This run uses the ASAP7 PDK with modified .lib files. The gates' delay, capacitance and power values were changed, so the results differ from those of the original ASAP7. The other PDK files (.lef, .gds, wire RC) are unchanged.

File: config.mk
export PLATFORM = asap7
export DESIGN_NAME = regfile_seq
export DESIGN_NICKNAME = d
export VERILOG_FILES = /design/src/rtl/regfile_seq.sv
export SDC_FILE = /design/constraint.sdc
export NUM_CORES = 1
export LEC_CHECK = 0
export BUFFER_PORTS_ARGS = -buffer_cell BUFx2_ASAP7_75t_R
export CAP_MARGIN = 0
export CORE_MARGIN = 1.2
export CORE_UTILIZATION = 63
export CORNER = TC
export DETAILED_ROUTE_END_ITERATION = 6
export PLACE_DENSITY_LB_ADDON = 0.3
export SYNTH_ARGS = -nofsm -noshare
export SYNTH_HDL_FRONTEND = slang
export SYNTH_SLANG_ARGS = --single-unit
export TC_NLDM_LIB_FILES = /design/modified/asap7sc7p5t_AO_RVT_TT_nldm_211120.lib /design/modified/asap7sc7p5t_INVBUF_RVT_TT_nldm_220122.lib /design/modified/asap7sc7p5t_OA_RVT_TT_nldm_211120.lib /design/modified/asap7sc7p5t_SIMPLE_RVT_TT_nldm_211120.lib /design/modified/asap7sc7p5t_SEQ_RVT_TT_nldm_220123.lib
File: constraint.sdc
# times in ps, capacitances in fF
create_clock -name clk -period 1210 [get_ports clk]
set_clock_uncertainty 20 [all_clocks]
set_input_delay 121 -clock clk [delete_from_list [all_inputs] [get_ports clk]]
set_output_delay 121 -clock clk [all_outputs]
set_load 5 [all_outputs]
File: src/rtl/regfile_seq.sv
// Instruction sequencer driving the 8x16 register file: accept, read operands, write back, pulse done.
// Optional SUB instruction (101/01) is enabled by defining REGFILE_SEQ_SUB_EN.
module regfile_seq #(
  parameter int DW = 16
) (
  input  logic          clk,
  input  logic          reset,
  input  logic          in_valid,
  output logic          in_ready,
  input  logic [DW-1:0] instr,
  output logic [2:0]    rf_readnum,
  input  logic [DW-1:0] rf_data_out,
  output logic [2:0]    rf_writenum,
  output logic          rf_write,
  output logic [DW-1:0] rf_data_in,
  output logic          done,
  output logic          err,
  output logic [2:0]    dbg_state_o
);

  // Handshake: an instruction transfers on a rising edge where in_valid && in_ready;
  // in_ready is high only in IDLE, and the source holds instr/in_valid until then.

  typedef enum logic [2:0] {
    S_IDLE  = 3'd0,
    S_READA = 3'd1,
    S_READB = 3'd2,
    S_WRITE = 3'd3,
    S_DONE  = 3'd4
  } state_t;

  typedef enum logic [1:0] {
    K_MOVI = 2'd0,
    K_MOVR = 2'd1,
    K_ALU  = 2'd2,
    K_BAD  = 2'd3
  } kind_t;

  state_t        state_q, state_d;
  logic [15:0]   instr_q, instr_d;
  logic [DW-1:0] a_q, a_d;
  logic [DW-1:0] b_q, b_d;
  logic          err_q, err_d;
  logic [DW-1:0] result;
  logic          unused_bits;

  function automatic kind_t classify(input logic [15:0] i);
    case ({i[15:13], i[12:11]})
      5'b110_10: classify = K_MOVI;
      5'b110_00: classify = K_MOVR;
      5'b101_00: classify = K_ALU;
`ifdef REGFILE_SEQ_SUB_EN
      5'b101_01: classify = K_ALU;
`endif
      default:   classify = K_BAD;
    endcase
  endfunction

  assign unused_bits = ^instr_q[4:3];
  assign dbg_state_o = state_q;

  // Result is built only from latched instruction and operands.
  always_comb begin
    result = '0;
    case (classify(instr_q))
      K_MOVI:  result = {{8{instr_q[7]}}, instr_q[7:0]};
      K_MOVR:  result = b_q;
`ifdef REGFILE_SEQ_SUB_EN
      K_ALU:   result = instr_q[11] ? (a_q - b_q) : (a_q + b_q);
`else
      K_ALU:   result = a_q + b_q;
`endif
      default: result = '0;
    endcase
  end

  always_comb begin
    state_d     = state_q;
    instr_d     = instr_q;
    a_d         = a_q;
    b_d         = b_q;
    err_d       = err_q;
    in_ready    = 1'b0;
    rf_readnum  = 3'd0;
    rf_writenum = 3'd0;
    rf_write    = 1'b0;
    rf_data_in  = '0;
    done        = 1'b0;
    err         = 1'b0;
    case (state_q)
      S_IDLE: begin
        in_ready = 1'b1;
        if (in_valid) begin
          instr_d = instr[15:0];
          err_d   = 1'b0;
          case (classify(instr[15:0]))
            K_MOVI:  state_d = S_WRITE;
            K_MOVR:  state_d = S_READB;
            K_ALU:   state_d = S_READA;
            default: begin
              err_d   = 1'b1;
              state_d = S_DONE;
            end
          endcase
        end
      end
      S_READA: begin
        rf_readnum = instr_q[10:8];
        a_d        = rf_data_out;
        state_d    = S_READB;
      end
      S_READB: begin
        rf_readnum = instr_q[2:0];
        b_d        = rf_data_out;
        state_d    = S_WRITE;
      end
      S_WRITE: begin
        // Gate with reset so an aborted instruction never commits.
        rf_write    = !reset;
        rf_writenum = (classify(instr_q) == K_MOVI) ? instr_q[10:8] : instr_q[7:5];
        rf_data_in  = result;
        state_d     = S_DONE;
      end
      S_DONE: begin
        done    = 1'b1;
        err     = err_q;
        state_d = S_IDLE;
      end
      default: state_d = S_IDLE;
    endcase
  end

  always_ff @(posedge clk) begin
    if (reset) begin
      state_q <= S_IDLE;
      instr_q <= '0;
      a_q     <= '0;
      b_q     <= '0;
      err_q   <= 1'b0;
    end else begin
      state_q <= state_d;
      instr_q <= instr_d;
      a_q     <= a_d;
      b_q     <= b_d;
      err_q   <= err_d;
    end
  end

endmodule
File: asap7_excerpts/config.mk
# From asap7/config.mk (excerpt)
# A value set with ?= is a default, which the design's own settings replace.
export DONT_USE_CELLS          = *x1p*_ASAP7* *xp*_ASAP7*
export DONT_USE_CELLS          += SDF* ICG*
export PLACE_DENSITY ?= 0.60
export MIN_ROUTING_LAYER       ?= M2
export MIN_CLK_ROUTING_LAYER   ?= M4
export MAX_ROUTING_LAYER       ?= M7
File: asap7_excerpts/tech.lef
# From asap7/lef/asap7_tech_1x_201209.lef (excerpt)
LAYER M2
  TYPE ROUTING ;
  DIRECTION HORIZONTAL ;
  WIDTH 0.018 ;
  PITCH 0.045 0.036 ;
END M2
LAYER M3
  TYPE ROUTING ;
  DIRECTION VERTICAL ;
  PITCH 0.036 ;
  WIDTH 0.018 ;
END M3
LAYER M4
  TYPE ROUTING ;
  DIRECTION HORIZONTAL ;
  PITCH 0.048 ;
  WIDTH 0.024 ;
END M4
LAYER M5
  TYPE ROUTING ;
  DIRECTION VERTICAL ;
  PITCH 0.048 ;
  WIDTH 0.024 ;
END M5
LAYER M6
  TYPE ROUTING ;
  DIRECTION HORIZONTAL ;
  PITCH 0.064 ;
  WIDTH 0.032 ;
END M6
LAYER M7
  TYPE ROUTING ;
  DIRECTION VERTICAL ;
  PITCH 0.064 ;
  WIDTH 0.032 ;
  TYPE ROUTING ;
  DIRECTION VERTICAL ;
END M7
# From asap7/lef/asap7sc7p5t_28_R_1x_220121a.lef (excerpt)
SITE asap7sc7p5t
  CLASS CORE ;
  SIZE 0.054 BY 0.270 ;
END asap7sc7p5t
File: asap7_excerpts/setRC.tcl
# From asap7/setRC.tcl (excerpt)
# kohm/um and fF/um, for estimates until the routed wires are extracted.
set_layer_rc -layer M2 -resistance 4.62311E-02 -capacitance 1.84542E-01
set_layer_rc -layer M3 -resistance 3.63251E-02 -capacitance 1.53955E-01
set_layer_rc -layer M4 -resistance 2.03083E-02 -capacitance 1.89434E-01
set_layer_rc -layer M5 -resistance 1.93005E-02 -capacitance 1.71593E-01
set_layer_rc -layer M6 -resistance 1.18619E-02 -capacitance 1.76146E-01
set_layer_rc -layer M7 -resistance 1.25311E-02 -capacitance 1.47030E-01
set_wire_rc -signal -resistance 3.23151E-02 -capacitance 1.73323E-01
set_wire_rc -clock -resistance 5.13971E-02 -capacitance 1.44549E-01
File: asap7_excerpts/modified/cells.lib
/* modified .lib: these are not the original PDK's values */
/* An excerpt, not the whole library; the values are the modified ones that the flow read. Cells:
   for some kinds of gate, the type with the most instances after synthesis of run 1. Some cells of
   the worst setup path after synthesis of run 1 are included. Some of that path's arcs have their
   delay table, with only the index points near the path's slews and loads. Where several tables fit
   an arc's edges, the slowest sets its delay; tables that set no delay on this path are left out.
   Further tables are examples, with their first few index points only. All files have the units and
   conditions of the first. Other cells, attributes and tables are omitted. */
/* /design/modified/asap7sc7p5t_AO_RVT_TT_nldm_211120.lib (modified) */
library (asap7sc7p5t_AO_RVT_TT_nldm_211120) {
  delay_model : table_lookup;
  capacitive_load_unit (1,ff);
  leakage_power_unit : "1pW";
  time_unit : "1ps";
  voltage_unit : "1V";
  input_threshold_pct_fall : 50;
  input_threshold_pct_rise : 50;
  nom_voltage : 0.7;
  output_threshold_pct_fall : 50;
  output_threshold_pct_rise : 50;
  slew_lower_threshold_pct_fall : 10;
  slew_lower_threshold_pct_rise : 10;
  slew_upper_threshold_pct_fall : 90;
  slew_upper_threshold_pct_rise : 90;
  lu_table_template (delay_template_7x7_x1) {
    variable_1 : input_net_transition;
    variable_2 : total_output_net_capacitance;
  }
  cell (AO21x1_ASAP7_75t_R) {
    area : 0.08748;
    leakage_power () {
      value : 104.346;
    }
    pin (Y) {
      direction : output;
      function : "(A1 * A2) + (B)";
    }
    pin (A1) {
      direction : input;
      capacitance : 0.522663;
      rise_capacitance : 0.522663;
      fall_capacitance : 0.51463;
    }
    pin (A2) {
      direction : input;
      capacitance : 0.535819;
      rise_capacitance : 0.535819;
      fall_capacitance : 0.535433;
    }
    pin (B) {
      direction : input;
      capacitance : 0.536493;
      rise_capacitance : 0.530639;
      fall_capacitance : 0.536493;
    }
  }
  cell (AO32x1_ASAP7_75t_R) {
    area : 0.11664;
    pin (Y) {
      direction : output;
      function : "(A1 * A2 * A3) + (B1 * B2)";
      timing () {
        related_pin : "B2";
        timing_sense : positive_unate;
        timing_type : combinational;
        when : "(A1 * A2 * !A3 * B1)";
        cell_fall (delay_template_7x7_x1) {
          index_1 ("10, 20");
          index_2 ("0.72, 1.44");
          values ( \
            "31.3202, 34.8976", \
            "34.5518, 38.141" \
          );
        }
      }
    }
    pin (A1) {
      direction : input;
      capacitance : 0.472255;
      rise_capacitance : 0.4686;
      fall_capacitance : 0.472255;
    }
    pin (A2) {
      direction : input;
      capacitance : 0.39186;
      rise_capacitance : 0.39186;
      fall_capacitance : 0.388391;
    }
    pin (A3) {
      direction : input;
      capacitance : 0.437407;
      rise_capacitance : 0.437407;
      fall_capacitance : 0.433388;
    }
    pin (B1) {
      direction : input;
      capacitance : 0.416468;
      rise_capacitance : 0.416468;
      fall_capacitance : 0.416455;
    }
    pin (B2) {
      direction : input;
      capacitance : 0.377065;
      rise_capacitance : 0.377065;
      fall_capacitance : 0.371746;
    }
  }
}
/* /design/modified/asap7sc7p5t_INVBUF_RVT_TT_nldm_220122.lib (modified) */
library (asap7sc7p5t_INVBUF_RVT_TT_nldm_211120) {
  lu_table_template (delay_template_7x7_x1) {
    variable_1 : input_net_transition;
    variable_2 : total_output_net_capacitance;
  }
  power_lut_template (power_template_7x7_x1) {
    variable_1 : input_transition_time;
    variable_2 : total_output_net_capacitance;
  }
  cell (BUFx2_ASAP7_75t_R) {
    area : 0.0729;
    leakage_power () {
      value : 57.2989;
    }
    pin (Y) {
      direction : output;
      function : "A";
      timing () {
        related_pin : "A";
        timing_sense : positive_unate;
        timing_type : combinational;
        cell_fall (delay_template_7x7_x1) {
          index_1 ("5, 10, 20");
          index_2 ("2.88, 5.76");
          values ( \
            "40.8836, 50.883", \
            "44.1269, 54.1274", \
            "50.9563, 60.8295" \
          );
        }
      }
      internal_power () {
        related_pin : "A";
        rise_power (power_template_7x7_x1) {
          index_1 ("5, 10, 20");
          index_2 ("1.44, 2.88, 5.76");
          values ( \
            "0.220717, 0.231272, 0.240803", \
            "0.216088, 0.225767, 0.23656", \
            "0.206452, 0.212631, 0.219561" \
          );
        }
      }
    }
    pin (A) {
      direction : input;
      capacitance : 0.45948;
      rise_capacitance : 0.45948;
      fall_capacitance : 0.459438;
    }
  }
  cell (INVx1_ASAP7_75t_R) {
    area : 0.04374;
    leakage_power () {
      value : 21.4867;
    }
    pin (Y) {
      direction : output;
      function : "!A";
      timing () {
        related_pin : "A";
        timing_sense : negative_unate;
        timing_type : combinational;
        cell_rise (delay_template_7x7_x1) {
          index_1 ("5, 10, 20");
          index_2 ("0.72, 1.44");
          values ( \
            "7.94322, 11.3174", \
            "10.0043, 13.3583", \
            "13.3322, 17.5589" \
          );
        }
      }
    }
    pin (A) {
      direction : input;
      capacitance : 0.570334;
      rise_capacitance : 0.570334;
      fall_capacitance : 0.570075;
    }
  }
}
/* /design/modified/asap7sc7p5t_OA_RVT_TT_nldm_211120.lib (modified) */
library (asap7sc7p5t_OA_RVT_TT_nldm_211120) {
  lu_table_template (delay_template_7x7_x1) {
    variable_1 : input_net_transition;
    variable_2 : total_output_net_capacitance;
  }
  power_lut_template (power_template_7x7_x1) {
    variable_1 : input_transition_time;
    variable_2 : total_output_net_capacitance;
  }
  cell (OA211x2_ASAP7_75t_R) {
    area : 0.11664;
    leakage_power () {
      value : 76.0541;
    }
    pin (Y) {
      direction : output;
      function : "(A1 * B * C) + (A2 * B * C)";
      internal_power () {
        related_pin : "C";
        when : "(!A1 * A2 * B)";
        rise_power (power_template_7x7_x1) {
          index_1 ("5, 10, 20");
          index_2 ("1.44, 2.88");
          values ( \
            "0.217117, 0.224248", \
            "0.214843, 0.222135", \
            "0.213223, 0.219956" \
          );
        }
      }
    }
    pin (A1) {
      direction : input;
      capacitance : 0.453926;
      rise_capacitance : 0.449304;
      fall_capacitance : 0.453926;
    }
    pin (A2) {
      direction : input;
      capacitance : 0.480724;
      rise_capacitance : 0.480485;
      fall_capacitance : 0.480724;
    }
    pin (B) {
      direction : input;
      capacitance : 0.366245;
      rise_capacitance : 0.366245;
      fall_capacitance : 0.360421;
    }
    pin (C) {
      direction : input;
      capacitance : 0.376142;
      rise_capacitance : 0.376142;
      fall_capacitance : 0.368146;
    }
  }
  cell (OA31x2_ASAP7_75t_R) {
    area : 0.2187;
    pin (Y) {
      direction : output;
      function : "(A1 * B1) + (A2 * B1) + (A3 * B1)";
      timing () {
        related_pin : "A2";
        timing_sense : positive_unate;
        timing_type : combinational;
        cell_rise (delay_template_7x7_x1) {
          index_1 ("10, 20, 40");
          index_2 ("1.44, 2.88, 5.76");
          values ( \
            "49.0379, 56.1181, 68.042", \
            "54.5605, 61.6037, 73.5334", \
            "65.5781, 72.6063, 84.556" \
          );
        }
      }
    }
    pin (A1) {
      direction : input;
      capacitance : 0.820033;
      rise_capacitance : 0.804974;
      fall_capacitance : 0.820033;
    }
    pin (A2) {
      direction : input;
      capacitance : 0.824275;
      rise_capacitance : 0.810724;
      fall_capacitance : 0.824275;
    }
    pin (A3) {
      direction : input;
      capacitance : 0.989185;
      rise_capacitance : 0.989185;
      fall_capacitance : 0.987818;
    }
    pin (B1) {
      direction : input;
      capacitance : 0.466674;
      rise_capacitance : 0.466674;
      fall_capacitance : 0.459466;
    }
  }
}
/* /design/modified/asap7sc7p5t_SIMPLE_RVT_TT_nldm_211120.lib (modified) */
library (asap7sc7p5t_SIMPLE_RVT_TT_nldm_211120) {
  lu_table_template (delay_template_7x7_x1) {
    variable_1 : input_net_transition;
    variable_2 : total_output_net_capacitance;
  }
  cell (AND2x2_ASAP7_75t_R) {
    area : 0.08748;
    leakage_power () {
      value : 64.408;
    }
    pin (Y) {
      direction : output;
      function : "(A * B)";
      timing () {
        related_pin : "A";
        timing_sense : positive_unate;
        timing_type : combinational;
        cell_rise (delay_template_7x7_x1) {
          index_1 ("5, 10, 20");
          index_2 ("1.44, 2.88");
          values ( \
            "21.1913, 25.099", \
            "22.5123, 26.4082", \
            "25.0299, 28.9191" \
          );
        }
      }
    }
    pin (A) {
      direction : input;
      capacitance : 0.584824;
      rise_capacitance : 0.584824;
      fall_capacitance : 0.568825;
    }
    pin (B) {
      direction : input;
      capacitance : 0.63685;
      rise_capacitance : 0.63649;
      fall_capacitance : 0.63685;
    }
  }
  cell (MAJx2_ASAP7_75t_R) {
    area : 0.13122;
    leakage_power () {
      value : 121.917;
    }
    pin (Y) {
      direction : output;
      function : "(A * B) + (A * C) + (B * C)";
      timing () {
        related_pin : "C";
        timing_sense : positive_unate;
        timing_type : combinational;
        when : "(A * !B)";
        cell_rise (delay_template_7x7_x1) {
          index_1 ("5, 10, 20, 40, 80, 160");
          index_2 ("1.44, 2.88");
          values ( \
            "31.4329, 36.5468", \
            "33.3795, 38.498", \
            "36.8389, 41.9269", \
            "42.6729, 47.8382", \
            "51.356, 56.665", \
            "63.3685, 68.9732" \
          );
        }
      }
    }
    pin (A) {
      direction : input;
      capacitance : 0.723118;
      rise_capacitance : 0.722677;
      fall_capacitance : 0.723118;
    }
    pin (B) {
      direction : input;
      capacitance : 1.36453;
      rise_capacitance : 1.35371;
      fall_capacitance : 1.36453;
    }
    pin (C) {
      direction : input;
      capacitance : 1.1604;
      rise_capacitance : 1.1604;
      fall_capacitance : 1.1594;
    }
  }
  cell (NAND2x1_ASAP7_75t_R) {
    area : 0.08748;
    leakage_power () {
      value : 55.6537;
    }
    pin (Y) {
      direction : output;
      function : "(!A) + (!B)";
      timing () {
        related_pin : "A";
        timing_sense : negative_unate;
        timing_type : combinational;
        cell_rise (delay_template_7x7_x1) {
          index_1 ("5, 10");
          index_2 ("0.72, 1.44, 2.88");
          values ( \
            "13.1789, 16.9435, 24.286", \
            "15.3575, 19.2456, 26.5636" \
          );
        }
      }
    }
    pin (A) {
      direction : input;
      capacitance : 0.871361;
      rise_capacitance : 0.871361;
      fall_capacitance : 0.839494;
    }
    pin (B) {
      direction : input;
      capacitance : 0.871491;
      rise_capacitance : 0.870182;
      fall_capacitance : 0.871491;
    }
  }
  cell (NOR2x1_ASAP7_75t_R) {
    area : 0.08748;
    leakage_power () {
      value : 70.574;
    }
    pin (Y) {
      direction : output;
      function : "(!A * !B)";
      timing () {
        related_pin : "A";
        timing_sense : negative_unate;
        timing_type : combinational;
        cell_fall (delay_template_7x7_x1) {
          index_1 ("20, 40, 80");
          index_2 ("0.72, 1.44, 2.88");
          values ( \
            "19.3986, 23.3261, 30.242", \
            "25.7151, 31.2257, 39.8523", \
            "34.7707, 41.7601, 53.6737" \
          );
        }
      }
    }
    pin (A) {
      direction : input;
      capacitance : 0.941278;
      rise_capacitance : 0.905918;
      fall_capacitance : 0.941278;
    }
    pin (B) {
      direction : input;
      capacitance : 0.956149;
      rise_capacitance : 0.956149;
      fall_capacitance : 0.953827;
    }
  }
  cell (OR3x1_ASAP7_75t_R) {
    area : 0.08748;
    leakage_power () {
      value : 79.0292;
    }
    pin (Y) {
      direction : output;
      function : "(A) + (B) + (C)";
      timing () {
        related_pin : "A";
        timing_sense : positive_unate;
        timing_type : combinational;
        cell_rise (delay_template_7x7_x1) {
          index_1 ("5, 10, 20");
          index_2 ("0.72, 1.44, 2.88");
          values ( \
            "19.1588, 23.5656, 31.9402", \
            "21.5718, 25.9703, 34.3581", \
            "25.7118, 30.1209, 38.518" \
          );
        }
      }
    }
    pin (A) {
      direction : input;
      capacitance : 0.591509;
      rise_capacitance : 0.591509;
      fall_capacitance : 0.589412;
    }
    pin (B) {
      direction : input;
      capacitance : 0.553062;
      rise_capacitance : 0.541743;
      fall_capacitance : 0.553062;
    }
    pin (C) {
      direction : input;
      capacitance : 0.553348;
      rise_capacitance : 0.540973;
      fall_capacitance : 0.553348;
    }
  }
  cell (XNOR2x2_ASAP7_75t_R) {
    area : 0.16038;
    pin (Y) {
      direction : output;
      function : "(A * B) + (!A * !B)";
      timing () {
        related_pin : "A";
        timing_sense : negative_unate;
        timing_type : combinational;
        when : "!B";
        cell_fall (delay_template_7x7_x1) {
          index_1 ("10, 20");
          index_2 ("1.44, 2.88");
          values ( \
            "46.4174, 51.174", \
            "50.4864, 55.2229" \
          );
        }
      }
    }
    pin (A) {
      direction : input;
      capacitance : 0.982382;
      rise_capacitance : 0.978077;
      fall_capacitance : 0.982382;
    }
    pin (B) {
      direction : input;
      capacitance : 0.949751;
      rise_capacitance : 0.949751;
      fall_capacitance : 0.844128;
    }
  }
  cell (XOR2x2_ASAP7_75t_R) {
    area : 0.16038;
    leakage_power () {
      value : 117.255;
    }
    pin (Y) {
      direction : output;
      function : "(A * !B) + (!A * B)";
    }
    pin (A) {
      direction : input;
      capacitance : 0.930045;
      rise_capacitance : 0.847538;
      fall_capacitance : 0.930045;
    }
    pin (B) {
      direction : input;
      capacitance : 0.981751;
      rise_capacitance : 0.981751;
      fall_capacitance : 0.97398;
    }
  }
}
/* /design/modified/asap7sc7p5t_SEQ_RVT_TT_nldm_220123.lib (modified) */
library (asap7sc7p5t_SEQ_RVT_TT_nldm_220123) {
  lu_table_template (delay_template_7x7) {
    variable_1 : input_net_transition;
    variable_2 : total_output_net_capacitance;
  }
  power_lut_template (passive_power_template_7x1) {
    variable_1 : input_transition_time;
  }
  cell (DFFHQNx1_ASAP7_75t_R) {
    area : 0.2916;
    leakage_power () {
      value : 105.679;
    }
    pin (QN) {
      direction : output;
      function : "IQN";
      timing () {
        related_pin : "CLK";
        timing_sense : non_unate;
        timing_type : rising_edge;
        cell_rise (delay_template_7x7) {
          index_1 ("5, 10");
          index_2 ("1.44, 2.88, 5.76");
          values ( \
            "55.3816, 63.8735, 78.1127", \
            "57.234, 65.7277, 79.965" \
          );
        }
      }
    }
    pin (CLK) {
      direction : input;
      capacitance : 0.469989;
      rise_capacitance : 0.469722;
      fall_capacitance : 0.469989;
      internal_power () {
        when : "(!D * !QN)";
        fall_power (passive_power_template_7x1) {
          index_1 ("5, 10, 20");
          values ( \
            "0.476285, 0.473436, 0.46854" \
          );
        }
      }
    }
    pin (D) {
      direction : input;
      capacitance : 0.553234;
      rise_capacitance : 0.553234;
      fall_capacitance : 0.550149;
    }
    ff (IQN,IQNN) {
      clocked_on : "CLK";
      next_state : "!D";
    }
  }
}
Results with the modified .lib:
---- Yosys cells after proc, flatten, opt, wreduce, memory -nomap -nowiden ----
Cells that the tools add are included.
W data, S select, Z words.
operators by class
  add/sub/neg operators ................... 1
  equal/unequal tests ..................... 15
  muxes and demuxes ....................... 18
  reduce and logical (&&, ||, !) cells .... 7
operator list
  kind                  count
  $pmux W16 S3          1
  $eq A5 B5 Y1 const B  6
  $add A16 B16 Y16      1
  $mux W16              1
  $pmux W2 S3           2
  $pmux W3 S4           1
  $mux W3               3
  $pmux W3 S3           1
  $eq A3 B2 Y1 const B  2
  $logic_not A2 Y1      3
  $mux W2               3
  $pmux W3 S2           1
  $mux W1               5
  $eq A2 B1 Y1 const B  2
  $eq A2 B2 Y1 const B  2
  $eq A3 B1 Y1 const B  1
  $eq A3 B3 Y1 const B  1
  $logic_not A3 Y1      1
  $reduce_or A3 Y1      1
  $ne A2 B2 Y1 const B  1
  $reduce_and A2 Y1     1
  $logic_not A1 Y1      1
storage, ports and cells
  flip-flop bits (word level) ............. 52
  bits of input ports ..................... 35
  logic and storage cells ................. 46

---- Logic depth before layout (Yosys ltp) ----
Gate-level depths: netlist of run 1.
  word-level depth ........................ 8
  gate-level depth with buffers ........... 10
  gate-level depth less buffers ........... 9

---- Least setup slack after synthesis of run 1 ----
No wires, ideal clock.
  path type ............................... register -> output
  from .................................... register a_q[0]
  to ...................................... output rf_data_in[14]
  arrival time ............................ 501.9 ps
  path slack .............................. 567.1 ps
  cell stages (with the launch flop) ...... 11
  cells stage by stage .................... DFFHQNx1 NOR2x1 FAx1 MAJx2 MAJx2 OA21x2 OA31x2 AO21x1 XNOR2x2 AO32x1 BUFx2
on the way
  cells in the longest elaborated chain, start to end .. 3
ends and longest elaborated chain
  item                    line  RTL
  start, declared         41    logic [DW-1:0] a_q, a_d;
  start signal, assigned  137   a_q <= '0;
  start signal, assigned  143   a_q <= a_d;
  $add A16 B16 Y16        71    K_ALU: result = a_q + b_q;
  $pmux W16 S3            65    case (classify(instr_q))
  $mux W16                90    case (state_q)
  end, declared           15    output logic [DW-1:0] rf_data_in,
No other way between the ends.

---- Worst setup path in the final report of run 1 ----
  from .................................... register a_q[0]
  to ...................................... output rf_data_in[12]
The elaborated chain is that of the path after synthesis.

---- Use of the excerpt's cells after synthesis of run 1 ----
cells by type
  library cell      count  area (um2)
  BUFx2             79     5.759
  OA211x2           62     7.232
  NAND2x1           59     5.161
  DFFHQNx1          52     15.163
  INVx1             33     1.443
  AO21x1            29     2.537
  AND2x2            19     1.662
  XOR2x2            14     2.245
  MAJx2             13     1.706
  XNOR2x2           11     1.764
  OR3x1             11     0.962
  NOR2x1            7      0.612
  AO32x1            4      0.467
  OA31x2            1      0.219
  other types (18)  70     7.873
  all cells         464    54.806

---- Worst setup path after synthesis of run 1, arc by arc ----
No wires, ideal clock.
start of the path
  path type ............................... register -> output
  clock arrival at the launching flip-flop .. 0.0 ps
arc by arc
  library cell  timing arc  transitions   slew at the input (ps)  fanout  load capacitance (fF)  cell delay (ps)  arrival at the output (ps)
  DFFHQNx1      CLK -> QN   rise -> rise  0.0                     5       3.29                   64.0             64.0
  NOR2x1        A -> Y      rise -> fall  43.4                    1       1.81                   34.4             98.4
  FAx1          CI -> CON   fall -> rise  35.7                    2       2.14                   54.4             152.9
  MAJx2         C -> Y      rise -> rise  81.6                    1       1.16                   50.6             203.4
  MAJx2         C -> Y      rise -> rise  17.4                    2       1.49                   36.1             239.6
  OA21x2        A2 -> Y     rise -> rise  18.8                    3       2.30                   48.2             287.8
  OA31x2        A2 -> Y     rise -> rise  28.5                    3       2.02                   62.1             349.8
  AO21x1        A2 -> Y     rise -> rise  28.9                    1       0.98                   25.2             375.0
  XNOR2x2       A -> Y      rise -> fall  14.1                    1       0.37                   44.6             419.6
  AO32x1        B2 -> Y     fall -> fall  11.0                    1       0.46                   30.3             449.9
  BUFx2         A -> Y      fall -> fall  10.7                    1       5.00                   51.9             501.9
end of the path
  arrival time ............................ 501.9 ps
  required time ........................... 1,069.0 ps
  path slack .............................. 567.1 ps

Results with the modified .lib:
==> summary.md, run 1 <==
| Metric | Value |
|---|---|
| Tightest Hold Check Type | input pin to register |
| CTS Buf Count | 5 |
| RePlAce Congestion | approximately 0.55 |
| R2R Path Start | dbg_state_o[2] |
| Clk sinks | 52 |
| CTS max path bufs | 2 |
| I/O pins | 64 |
| Pin count of the biggest net entering global routing | 54 |
| Synth Warn # | 1 |
| Synth Register Bits | 52 |
| Reg2reg setup slack | 721 ps |
| Mapped cell area | 54.8 um^2 |
| DRT Pass-1 Iters | 4 |
| Status | finished, final reports clean |
| Synth Instances | ~460 |
| Max-slew violations | 0 |
| Pwr Density | 1950 mW/mm^2 |
| Via-per-instance ratio | around 7.4 |
| Initial Utilization | between 60% and 70% |
| Peak VDD IR | a little under 0.7 mV |
| DP HPWL | between 700 and 800 um |
| Post-CTS Setup Inserts | 0 |
| Htree depth | 2 |
| Worst setup path start | a_q[0] |
| Mean Syn Cell Area | about 0.12 um^2 |
| Max-cap violations | 0 |
| Reg2Reg Capture Point | a_q[9] |
| Post-synthesis sequential area ratio | 27.7% |
| Most frequent cells in the layout | BUFx2, OA211x2, NAND2x1 |
| PnR worst setup slack | roughly 380 ps |
| Hold Crit Start | instr[6] |
| Post-layout minimum cycle time | between 800 and 900 ps |
| WP data arrival | 687 ps |
| Setup Viol. Count Final | 0 |
| Leakage power | roughly 0.028 uW |
| Antenna Nets Post-Route | 0 |
| Post-CTS Resized | 0 |
| Worst skew pair latency | 116 ps |
| Startpoint types | register |
| Gr usage total | under 10% |
| Clock root cell | BUFx2 |
| P&R area growth vs syn | 1.46% |
| Overall Power | 108 uW |
| First-pass GRT wire length | 1640 um |
| Hold endpoint | instr_q[6] |
| CTS tree | done |
| Routed via count | 3,826 |
| Reg2Reg Depth | 5 |
| Relative slew margins | a little over a third |
| Fin Setup TNS | 0 ps |
| Crit path capture type | primary output |
| WS Path Type | register to primary output |
| Number of global-route vias before repair | ~3,700 |
| Port Buffers | 63 |
| Slew @ Worst Pin | around 200 ps |
| Die Height | about 12 um |
| CTS clk-pin slew, worst paths | ~93 ps |
| Final wirelength | 1010 um |
| Die Width | 11.7 um |
| Hold_buf cts | 0 |
| Final Net Count | approximately 480 |
| Antenna diodes | 0 |
| Ratio of cells with drive above 1 in the final layout | between 40% and 50% |
| Post-Synthesis Net Count | 500 |
| Row count | 33 |
| DRC errors left | 0 |
| Final Hold Fails | 0 |
| Initial drt markers | 110 |
| RSZ-0062 raised after global routing | no |
| WL per Instance | a little under 2 um |
| Dpl ws | between 500 and 600 ps |
| Fin crit share | about 68% |
| Die area | between 100 and 150 um^2 |
| Core Box Area | a little over 80 um^2 |
| GR Overflow Total | 0 |
| Hold Crit Depth | 2 |
| WP data required | roughly 1100 ps |
| Synth cell types | 32 |
| Largest fanout on the critical path | 5 |
| Commonest non-fill, non-tap cell in the layout | BUFx2 |
| Max Freq | ~1200 MHz |
## cells in the mapped netlist
cell	count	share of area (%)
AO21x1	29	4.6
AND5x1	2	0.43
AND3x1	4	0.64
AO32x1	4	0.85
BUFx6f	2	0.53
DFFHQNx1	52	28
BUFx2	79	11
OA21x2	14	2.6
OA211x2	62	13
OR5x1	3	0.64
AO221x1	2	0.53
AND2x2	19	3.0
OR2x2	10	1.6
OR3x1	11	1.8
XNOR2x2	11	3.2
NAND2x1	59	9.4
MAJx2	13	3.1
AO21x2	1	0.19
INVx1	33	2.6
XOR2x2	14	4.1
OA31x2	1	0.40
NAND3x1	1	0.29
XNOR2x1	1	0.32
NOR2x1	7	1.1
AOI21x1	5	1.1
OA221x2	1	0.43
OAI22x1	4	1.1
FAx1	1	0.37
AND4x1	4	0.74
OA222x2	2	0.64
OAI21x1	4	0.85
BUFx3	9	1.4
## registers in the layout, indices dropped and copies added (netlist names)
name / flops
a_q: 16
dbg_state_o: 3
instr_q: 16
b_q: 16
err_q: 1
## worst max-delay path: stages, from the launching register on
cell and delay [ps]:
DFFHQNx1 90, NOR2x1 38, FAx1 59, MAJx2 51, MAJx2 37, OA21x2 52, OA31x2 68, OA21x2 56
NOR2x1 20, OR3x1 43, BUFx2 56
## report_power, final
group	switching, uW	internal [uW]	total [uW]
Sequential	4.50	46.4	50.9
Clock	16.2	14.8	31.1
Combinational	12.0	14.4	26.5
Total	32.8	75.6	108
## layer usage
metal / up-vias / wire length (um) / global-route usage, %
M2: 2054 / 360 / 18.9
M7: - / 0 / 0
M6: 0 / 0 / 0
M3: 235 / 497 / 18.9
M1: 1499 / - / -
M5: 0 / 44 / 2.78
M4: 38 / 104 / 2.87
## through the flow
stage          cells  utilization (%)  cell area, um^2  hold slack [ps]
5_1_grt          514             67.6             55.6             27.9
6_report         514             67.6             55.6             36.2
3_3_place_gp     506             66.5             54.7             98.9
3_5_place_dp     506             66.5             54.7             98.7
2_1_floorplan    464                -             54.8             96.4
4_1_cts          514             67.6             55.6             35.3
## kinds of logic after synthesis
kind of cell / after synthesis / synth area share [%]
DFF: 52 / 27.7
and+or+nand+nor: 120 / 19.7
adders and majority gates: 14 / 3.48
AOI/OAI and AO/OA: 129 / 26.4
xor gates and xnor gates: 26 / 7.64
buffers and inverters: 123 / 15.1
## cell type report
class / instances / area [um^2]
Clock buffer: 7 / 0.787
Clock inverter: 1 / 0.0729
Fill cell: 474 / 26.7
Inverter: 33 / 1.44
Multi-Input combinational cell: 289 / 31.4
Sequential cell: 52 / 15.2
Tap cell: 66 / 1.92
Timing Repair Buffer: 66 / 4.86
## worst max-delay path by stage
stage	to	slack, ps	cells past startpoint
5_1_grt	rf_data_in[12]	353	10
3_3_place_gp	rf_data_in[12]	535	10
3_5_place_dp	rf_data_in[12]	519	10
6_report	rf_data_in[12]	382	10
2_1_floorplan	rf_data_in[14]	567	10
4_1_cts	rf_data_in[12]	379	10
Note: power is estimated with default switching activity, not from simulation.
==> run 2: changes to the inputs <==
- ABC_AREA: default -> 1
- CORE_UTILIZATION: 63 -> 53
- clock period: 1210 -> 700 ps (I/O delays scaled with it)
Results with the modified .lib:
==> run 2 against run 1 <==
Net effect:
- count of clock-buffer cells in the layout shrank 1
- synthesized cell count grew 10%
- clock power grew 76%
- die area grew 20%
- global-route usage shrank 0.12 points
- flip-flop and latch count is the same
- area after synthesis grew 6.0%
- sequential share of layout area shrank 4.9 points
- largest cell class unchanged
- register-to-register slack lost 410 ps
- setup slack lost 340 ps
- core utilization shrank 4.3 points
- highest routed layer unchanged
==> summary.md, run 2 <==
| Metric | Value |
|---|---|
| Synth Instances | 512 (+10%) |
| Port Buffers | 63 (unchanged) |
| Util after Layout | 63.3% (-4.3 points) |
| Mapped cell area | 58.1 um^2 (+6.0%) |
| Async SR Flop Fraction | 0% (unchanged) |
| Status | finished, final reports clean |
| Largest fanout on the critical path | 3 (-2) |
| Core Box Area | 107 um^2 (+30%) |
| Commonest non-fill, non-tap cell in the layout | BUFx2 |
| Slowest-stage cell, CP | DFFHQNx1 |
| DR WL M4 | 101 um (-2.9%) |
| CTS tree | done |
| Die Width | 12.9 um (+9.7%) |
| Die area | 166 um^2 (+20%) |
| Initial drt markers | 100 (-9.1%) |
| Clk sinks | 52 (unchanged) |
| I/O pins | 64 (unchanged) |
| Via-per-instance ratio | 6.57 (-12%) |
| RePlAce Congestion | 0.595 (+7.9%) |
| Max-slew violations | 0 (unchanged) |
| Startpoint types | register |
| Antenna Nets Post-Route | 0 (unchanged) |
| Fillers | 599 (+26%) |
| Max Freq | between 1500 and 2000 MHz |
| Ratio of cells with drive above 1 in the final layout | 48.5% (-1.1 points) |
| Fin crit share | approximately 94% |
| Post-synthesis sequential area ratio | 26.1% (-1.6 points) |
| Mean Syn Cell Area | 0.113 um^2 (-3.9%) |
| CTS max path bufs | 2 (unchanged) |
| Pin count of the biggest net entering global routing | 47 (-13%) |
| Worst path max stage delay | 78 ps (-12 ps) |
| Setup Viol. Count Final | 0 (unchanged) |
| WL per Instance | 1.76 um (-10%) |
| CP Cell Sequence | INVx1, NAND2x1, INVx1, FAx1, NOR2x1, AO21x1, NAND2x1, AND2x2, NOR2x1, INVx1, NAND2x1, AOI21x1, BUFx3 |
| CP Buf/Inv Count | 4 (+3) |
| DP HPWL | 940 um (+22%) |
| Pwr Density | 2770 mW/mm^2 (+42%) |
| PnR worst setup slack | 41.5 ps (-340 ps) |
| Worst skew pair latency | 120 ps (+3 ps) |
| Antenna diodes | 0 (unchanged) |
| Synth Warn # | 1 (unchanged) |
| P&R area growth vs syn | 16.6% |
| Number of global-route vias before repair | 4,156 (+13%) |
| Htree depth | 2 (unchanged) |
| Initial Utilization | 54.3% (-12 points) |
| WS Path Type | register to primary output |
| WP data arrival | 569 ps (-119 ps) |
| Gr usage total | 8.85% (-0.12 points) |
| Most frequent cells in the layout | BUFx2, OA21x2, INVx1 |
| Placed inst area | 62.6 um^2 (+14%) |
| Leakage power | 0.0347 uW (+22%) |
| Critical path's top delay family | simple AND/OR/NAND/NOR gates |
| Synth cell types | 34 (+6.3%) |
| Largest cells by area after synthesis | DFFHQNx1, OA21x2, AOI21x1, NAND2x1, INVx1 |
| CTS Buf Count | 5 (unchanged) |
| Clock root cell | BUFx2 |
| Largest area contributor in the netlist | DFFHQNx1 |
| Final Net Count | 652 (+35%) |
| Final Hold Fails | 0 (unchanged) |
| Synth Register Bits | 52 (unchanged) |
| Most frequent cells after synthesis | OA21x2, INVx1, AOI21x1 |
| WP data required | 610 ps (-459 ps) |
| Post-Synthesis Net Count | 548 (+9.6%) |
| Row count | 38 (+15%) |
| Dpl ws | 170 ps (-349 ps) |
| Peak VDD IR | 1.53 mV (+120%) |
| Routed length on M2 | 473 um (+31%) |
| First-pass GRT wire length | 1920 um (+17%) |
| Primary FF master, synth | DFFHQNx1 |
| Post-layout minimum cycle time | roughly 660 ps |
| Die Height | 12.9 um (+9.7%) |
| Relative slew margins | 42.7% (+6.3 points) |
| Final non-filler cell area | 67.7 um^2 (+22%) |
| Fin Setup TNS | 0 ps (unchanged) |
| Largest regs | a_q (16), b_q (16), instr_q (16) |
| CTS clk-pin slew, worst paths | 98 ps (+5 ps) |
| Hold Worst Slack | 10.1 ps (-26.0 ps) |
| Routed via count | 4,554 (+19%) |
| Max-cap violations | 0 (unchanged) |
| Tightest Hold Check Type | input pin to register |
| Crit path capture type | primary output |
| Most common cell in the netlist | OA21x2 |
| DRT Pass-1 Iters | 4 (unchanged) |
| Synth top area share | 26.1% (-1.6 points) |
| DRC errors left | 0 (unchanged) |
| M3 WL | 614 um (+24%) |
| GR Overflow Total | 0 (unchanged) |
| RSZ-0062 raised after global routing | no |
| Final wirelength | 1220 um (+21%) |
| Slew @ Worst Pin | 183 ps (-20.3 ps) |
-- run 2: cell count changes after synthesis, moves of 9 or more --
cell and change:
BUFx2 -71, AOI21x1 +62, OA21x2 +87, NOR2x1 +13
INVx2 +11, INVx1 +56, OR2x2 -10, XNOR2x2 -9
OA211x2 -56, AO21x1 -22, MAJx2 -12
-- run 2: cell type report --
type / instances / area [um^2] / share of cell area [%]
inverters: 102 / 4.68 / 6.91
clock buffers: 6 / 0.685 / 1.01
flip-flops and latches: 52 / 15.2 / 22.4
repair buffers: 121 / 8.85 / 13.1
well taps: 76 / 2.22 / 3.27
clock inverters: 2 / 0.219 / 0.323
multi-input cells: 334 / 35.9 / 53.0
-- run 2: kinds of logic after synthesis --
family | share of synthesized area (%)
XOR/XNOR | 3.31
AND/OR/NAND/NOR | 21.0
buffers and inverters | 12.1
flip-flops | 26.1
AO/OA/AOI/OAI | 36.9
adder cells (fa/ha/maj) | 0.577
-- run 2: final timing paths --
| kind | slack [ps] | cells past startpoint | endpoint | from |
|---|---|---|---|---|
| worst max-delay path | 41 | 13 | rf_data_in[8] | a_q[0] |
| worst min-delay path | 10 | 5 | b_q[15] | rf_data_out[15] |
| worst max register to register | 313 | 5 | dbg_state_o[1] | dbg_state_o[0] |
| worst min register to register | 40 | 1 | a_q[15] | a_q[15] |
-- run 2: tightest hold or removal path, delay by kind of cell --
kind                   cells  cell delay, ps
AOI/OAI and AO/OA          2              31
buffers and inverters      3              77
-- run 2: power breakdown --
group	internal, uW	total, uW	switching (uW)
Combinational	26.1	49.3	23.1
Clock	24.4	54.6	30.2
Sequential	79.6	83.8	4.23
-- run 2: through the flow --
step	power [uW]	instances
finish	188	693
global route	193	693
CTS	185	671
detailed placement	129	627
global placement	129	627
floorplan	122	512
-- run 2: what timing repair did --
item,CTS,global route
hold buffers,36,21
setup buffers,0,1
setup endpoints to repair,0,1
resized for setup,0,1
endpoints found under the hold margin,50,28
-- run 2: metal layers --
| layer | track usage [%] | part of all wire, % |
|---|---|---|
| M4 | 2.38 | 8.3 |
| M7 | 0 | 0 |
| M2 | 21.0 | 39 |
| M3 | 17.7 | 50 |
| M5 | 1.88 | 2.5 |
| M6 | 0 | 0 |
==> run 3: changes to the inputs <==
- CELL_PAD_IN_SITES_DETAIL_PLACEMENT: default -> 0
- CELL_PAD_IN_SITES_GLOBAL_PLACEMENT: default -> 1
- CORE_UTILIZATION: 53 -> 41
Results with the modified .lib:
==> run 3 against run 2 <==
Net effect:
- first-iteration DRC count fell by 45%
- setup slack got worse by 1.4 ps
- register-to-register slack barely moved
- global-route usage fell by 1.3 points
- non-clock buffer count fell by 24
- critical path depth did not move
- cell count fell by 2.0%
- routed wire length rose by 3.4%
- sequential power fell by 0.7%
- die area rose by 24%
- core utilization fell by 15 points
- critical endpoint unchanged
- largest cell class unchanged
==> summary.md, run 3 (synthesis results as in run 2) <==
| Metric | Value |
|---|---|
| GR Overflow Total | 0 (unchanged) |
| Gr usage total | 7.59% (-1.3 points) |
| Clock root cell | BUFx4 |
| Final Hold Fails | 0 (unchanged) |
| Crit path capture type | primary output |
| Core Box Area | 137 um^2 (+28%) |
| Htree depth | 2 (unchanged) |
| RePlAce Congestion | 0.545 (-8.5%) |
| Port Buffers | 63 (unchanged) |
| Fin crit share | 94.3% (+0.20 points) |
| Relative slew margins | 41.3% (-1.5 points) |
| Most frequent cells in the layout | OA21x2, BUFx2, INVx1 |
| Via-per-instance ratio | 6.42 (-2.4%) |
| Ratio of cells with drive above 1 in the final layout | 46.4% (-2.1 points) |
| Routed via count | 4,356 (-4.3%) |
| Max Freq | 1520 MHz (-0.21%) |
| Leakage power | 0.0338 uW (-2.5%) |
| Die Width | 14.3 um (+11%) |
| Initial drt markers | 55 (-45%) |
| Startpoint types | register |
| Die area | 205 um^2 (+24%) |
| Max-slew violations | 0 (unchanged) |
| Post-CTS Resized | 0 (unchanged) |
| Initial Utilization | 42.3% (-12 points) |
| Worst skew pair latency | 118 ps (about the same) |
| WP data arrival | 570 ps (about the same) |
| CTS tree | done |
| Max-cap violations | 0 (unchanged) |
| Number of global-route vias before repair | 4,234 (+1.9%) |
| Antenna Nets Post-Route | 0 (unchanged) |
| Hold Crit Depth | 3 (-2) |
| Cell Count, Final, Fillers Out | 679 (-2.0%) |
| DP HPWL | 989 um (+5.3%) |
| Dpl ws | 172 ps (+2.03 ps) |
| CTS Buf Count | 5 (unchanged) |
| Final wirelength | 1260 um (+3.4%) |
| WL per Instance | 1.86 um (+5.5%) |
| P&R area growth vs syn | 14.2% |
| Placed instance count | 637 (+1.6%) |
| Fin Setup TNS | 0 ps (unchanged) |
| Routed length on M2 | 556 um (+18%) |
| Antenna diodes | 0 (unchanged) |
| Fillers | 783 (+31%) |
| Die Height | 14.3 um (+11%) |
| First-pass GRT wire length | 2040 um (+6.5%) |
| Worst setup path start | b_q[0] |
| Final Net Count | 628 (-3.7%) |
| Largest regs | a_q (16), b_q (16), instr_q (16) |
| Commonest non-fill, non-tap cell in the layout | OA21x2 |
| Reg2Reg Depth | 5 (unchanged) |
| PnR worst setup slack | 40.1 ps (-1.37 ps) |
| WP data required | 610 ps (about the same) |
| Setup Viol. Count Final | 0 (unchanged) |
| I/O pins | 64 (unchanged) |
| Pin count of the biggest net entering global routing | 47 (unchanged) |
| Tightest Hold Check Type | input pin to register |
| Peak VDD IR | 1.36 mV (-11%) |
| Largest fanout on the critical path | 3 (unchanged) |
| WS Path Type | register to primary output |
| Slew @ Worst Pin | 188 ps (+4.65 ps) |
| DRT Pass-1 Iters | 3 (-1) |
| Row count | 43 (+13%) |
| R2R Path Start | dbg_state_o[0] |
| Pwr Density | 2730 mW/mm^2 (-1.4%) |
| Post-layout minimum cycle time | 660 ps (+1.37 ps) |
| Hold Crit Start | in_valid |
| DRC errors left | 0 (unchanged) |
| RSZ-0062 raised after global routing | no |
| Status | finished, final reports clean |
| M3 WL | 597 um (-2.8%) |
| DR WL M4 | 63 um (-38%) |
| CTS max path bufs | 2 (unchanged) |
| Clk sinks | 52 (unchanged) |
| CTS clk-pin slew, worst paths | 57 ps (-41 ps) |
## run 3: final cells by class
cell class,instances,area (um^2),share of cell area [%]
multi-input cells,334,35.9,54.1
well taps,86,2.51,3.78
clock inverters,2,0.394,0.593
flip-flops and latches,52,15.2,22.9
repair buffers,97,7.07,10.7
clock buffers,6,0.612,0.923
inverters,102,4.68,7.05
## run 3: worst max-delay path: stages (launching register included)
cell and delay (ps):
DFFHQNx1 77, INVx1 21, NAND2x1 28, INVx1 22, FAx1 43, NOR2x1 46, AO21x1 41, NAND2x1 25
AND2x2 30, NOR2x1 15, INVx1 14, NAND2x1 13, AOI21x1 13, BUFx2 62
## run 3: repair_timing
| action | CTS | global route |
|---|---|---|
| hold endpoints to repair | 48 | 0 |
| hold buffers | 34 | 0 |
| setup buffers | 0 | 0 |
## run 3: final timing paths
path                                  endpoint  slack (ps)
worst max register to register  dbg_state_o[1]         313
worst min register to register         a_q[15]          40
worst min-delay path            dbg_state_o[0]           2
worst max-delay path             rf_data_in[8]          40
## run 3: through the flow
| stage | instance area [um^2] | hold WS (ps) | util (%) | power (uW) |
|---|---|---|---|---|
| 3_5_place_dp | 62.9 | 40.9 | 45.8 | 130 |
| 4_1_cts | 66.3 | 0.366 | 48.3 | 182 |
| 3_3_place_gp | 62.9 | 39.4 | 45.8 | 129 |
| 6_report | 66.3 | 2.44 | 48.3 | 181 |
| 5_1_grt | 66.3 | 0.644 | 48.3 | 186 |
| 2_1_floorplan | 58.1 | 38.0 | - | 122 |
## run 3: layer usage
layer,up-vias,GRT usage [%],share of wire (%)
M3,156,15.2,47
M1,1811,-,-
M6,0,0,0
M4,44,1.64,5.0
M2,2345,17.8,44
M7,-,0,0
M5,0,2.15,3.4
## run 3: where the power goes
part	total (uW)	internal, uW	switching [uW]
registers	83.2	79.0	4.21
clock network	51.3	21.5	29.8
logic	46.8	24.1	22.7
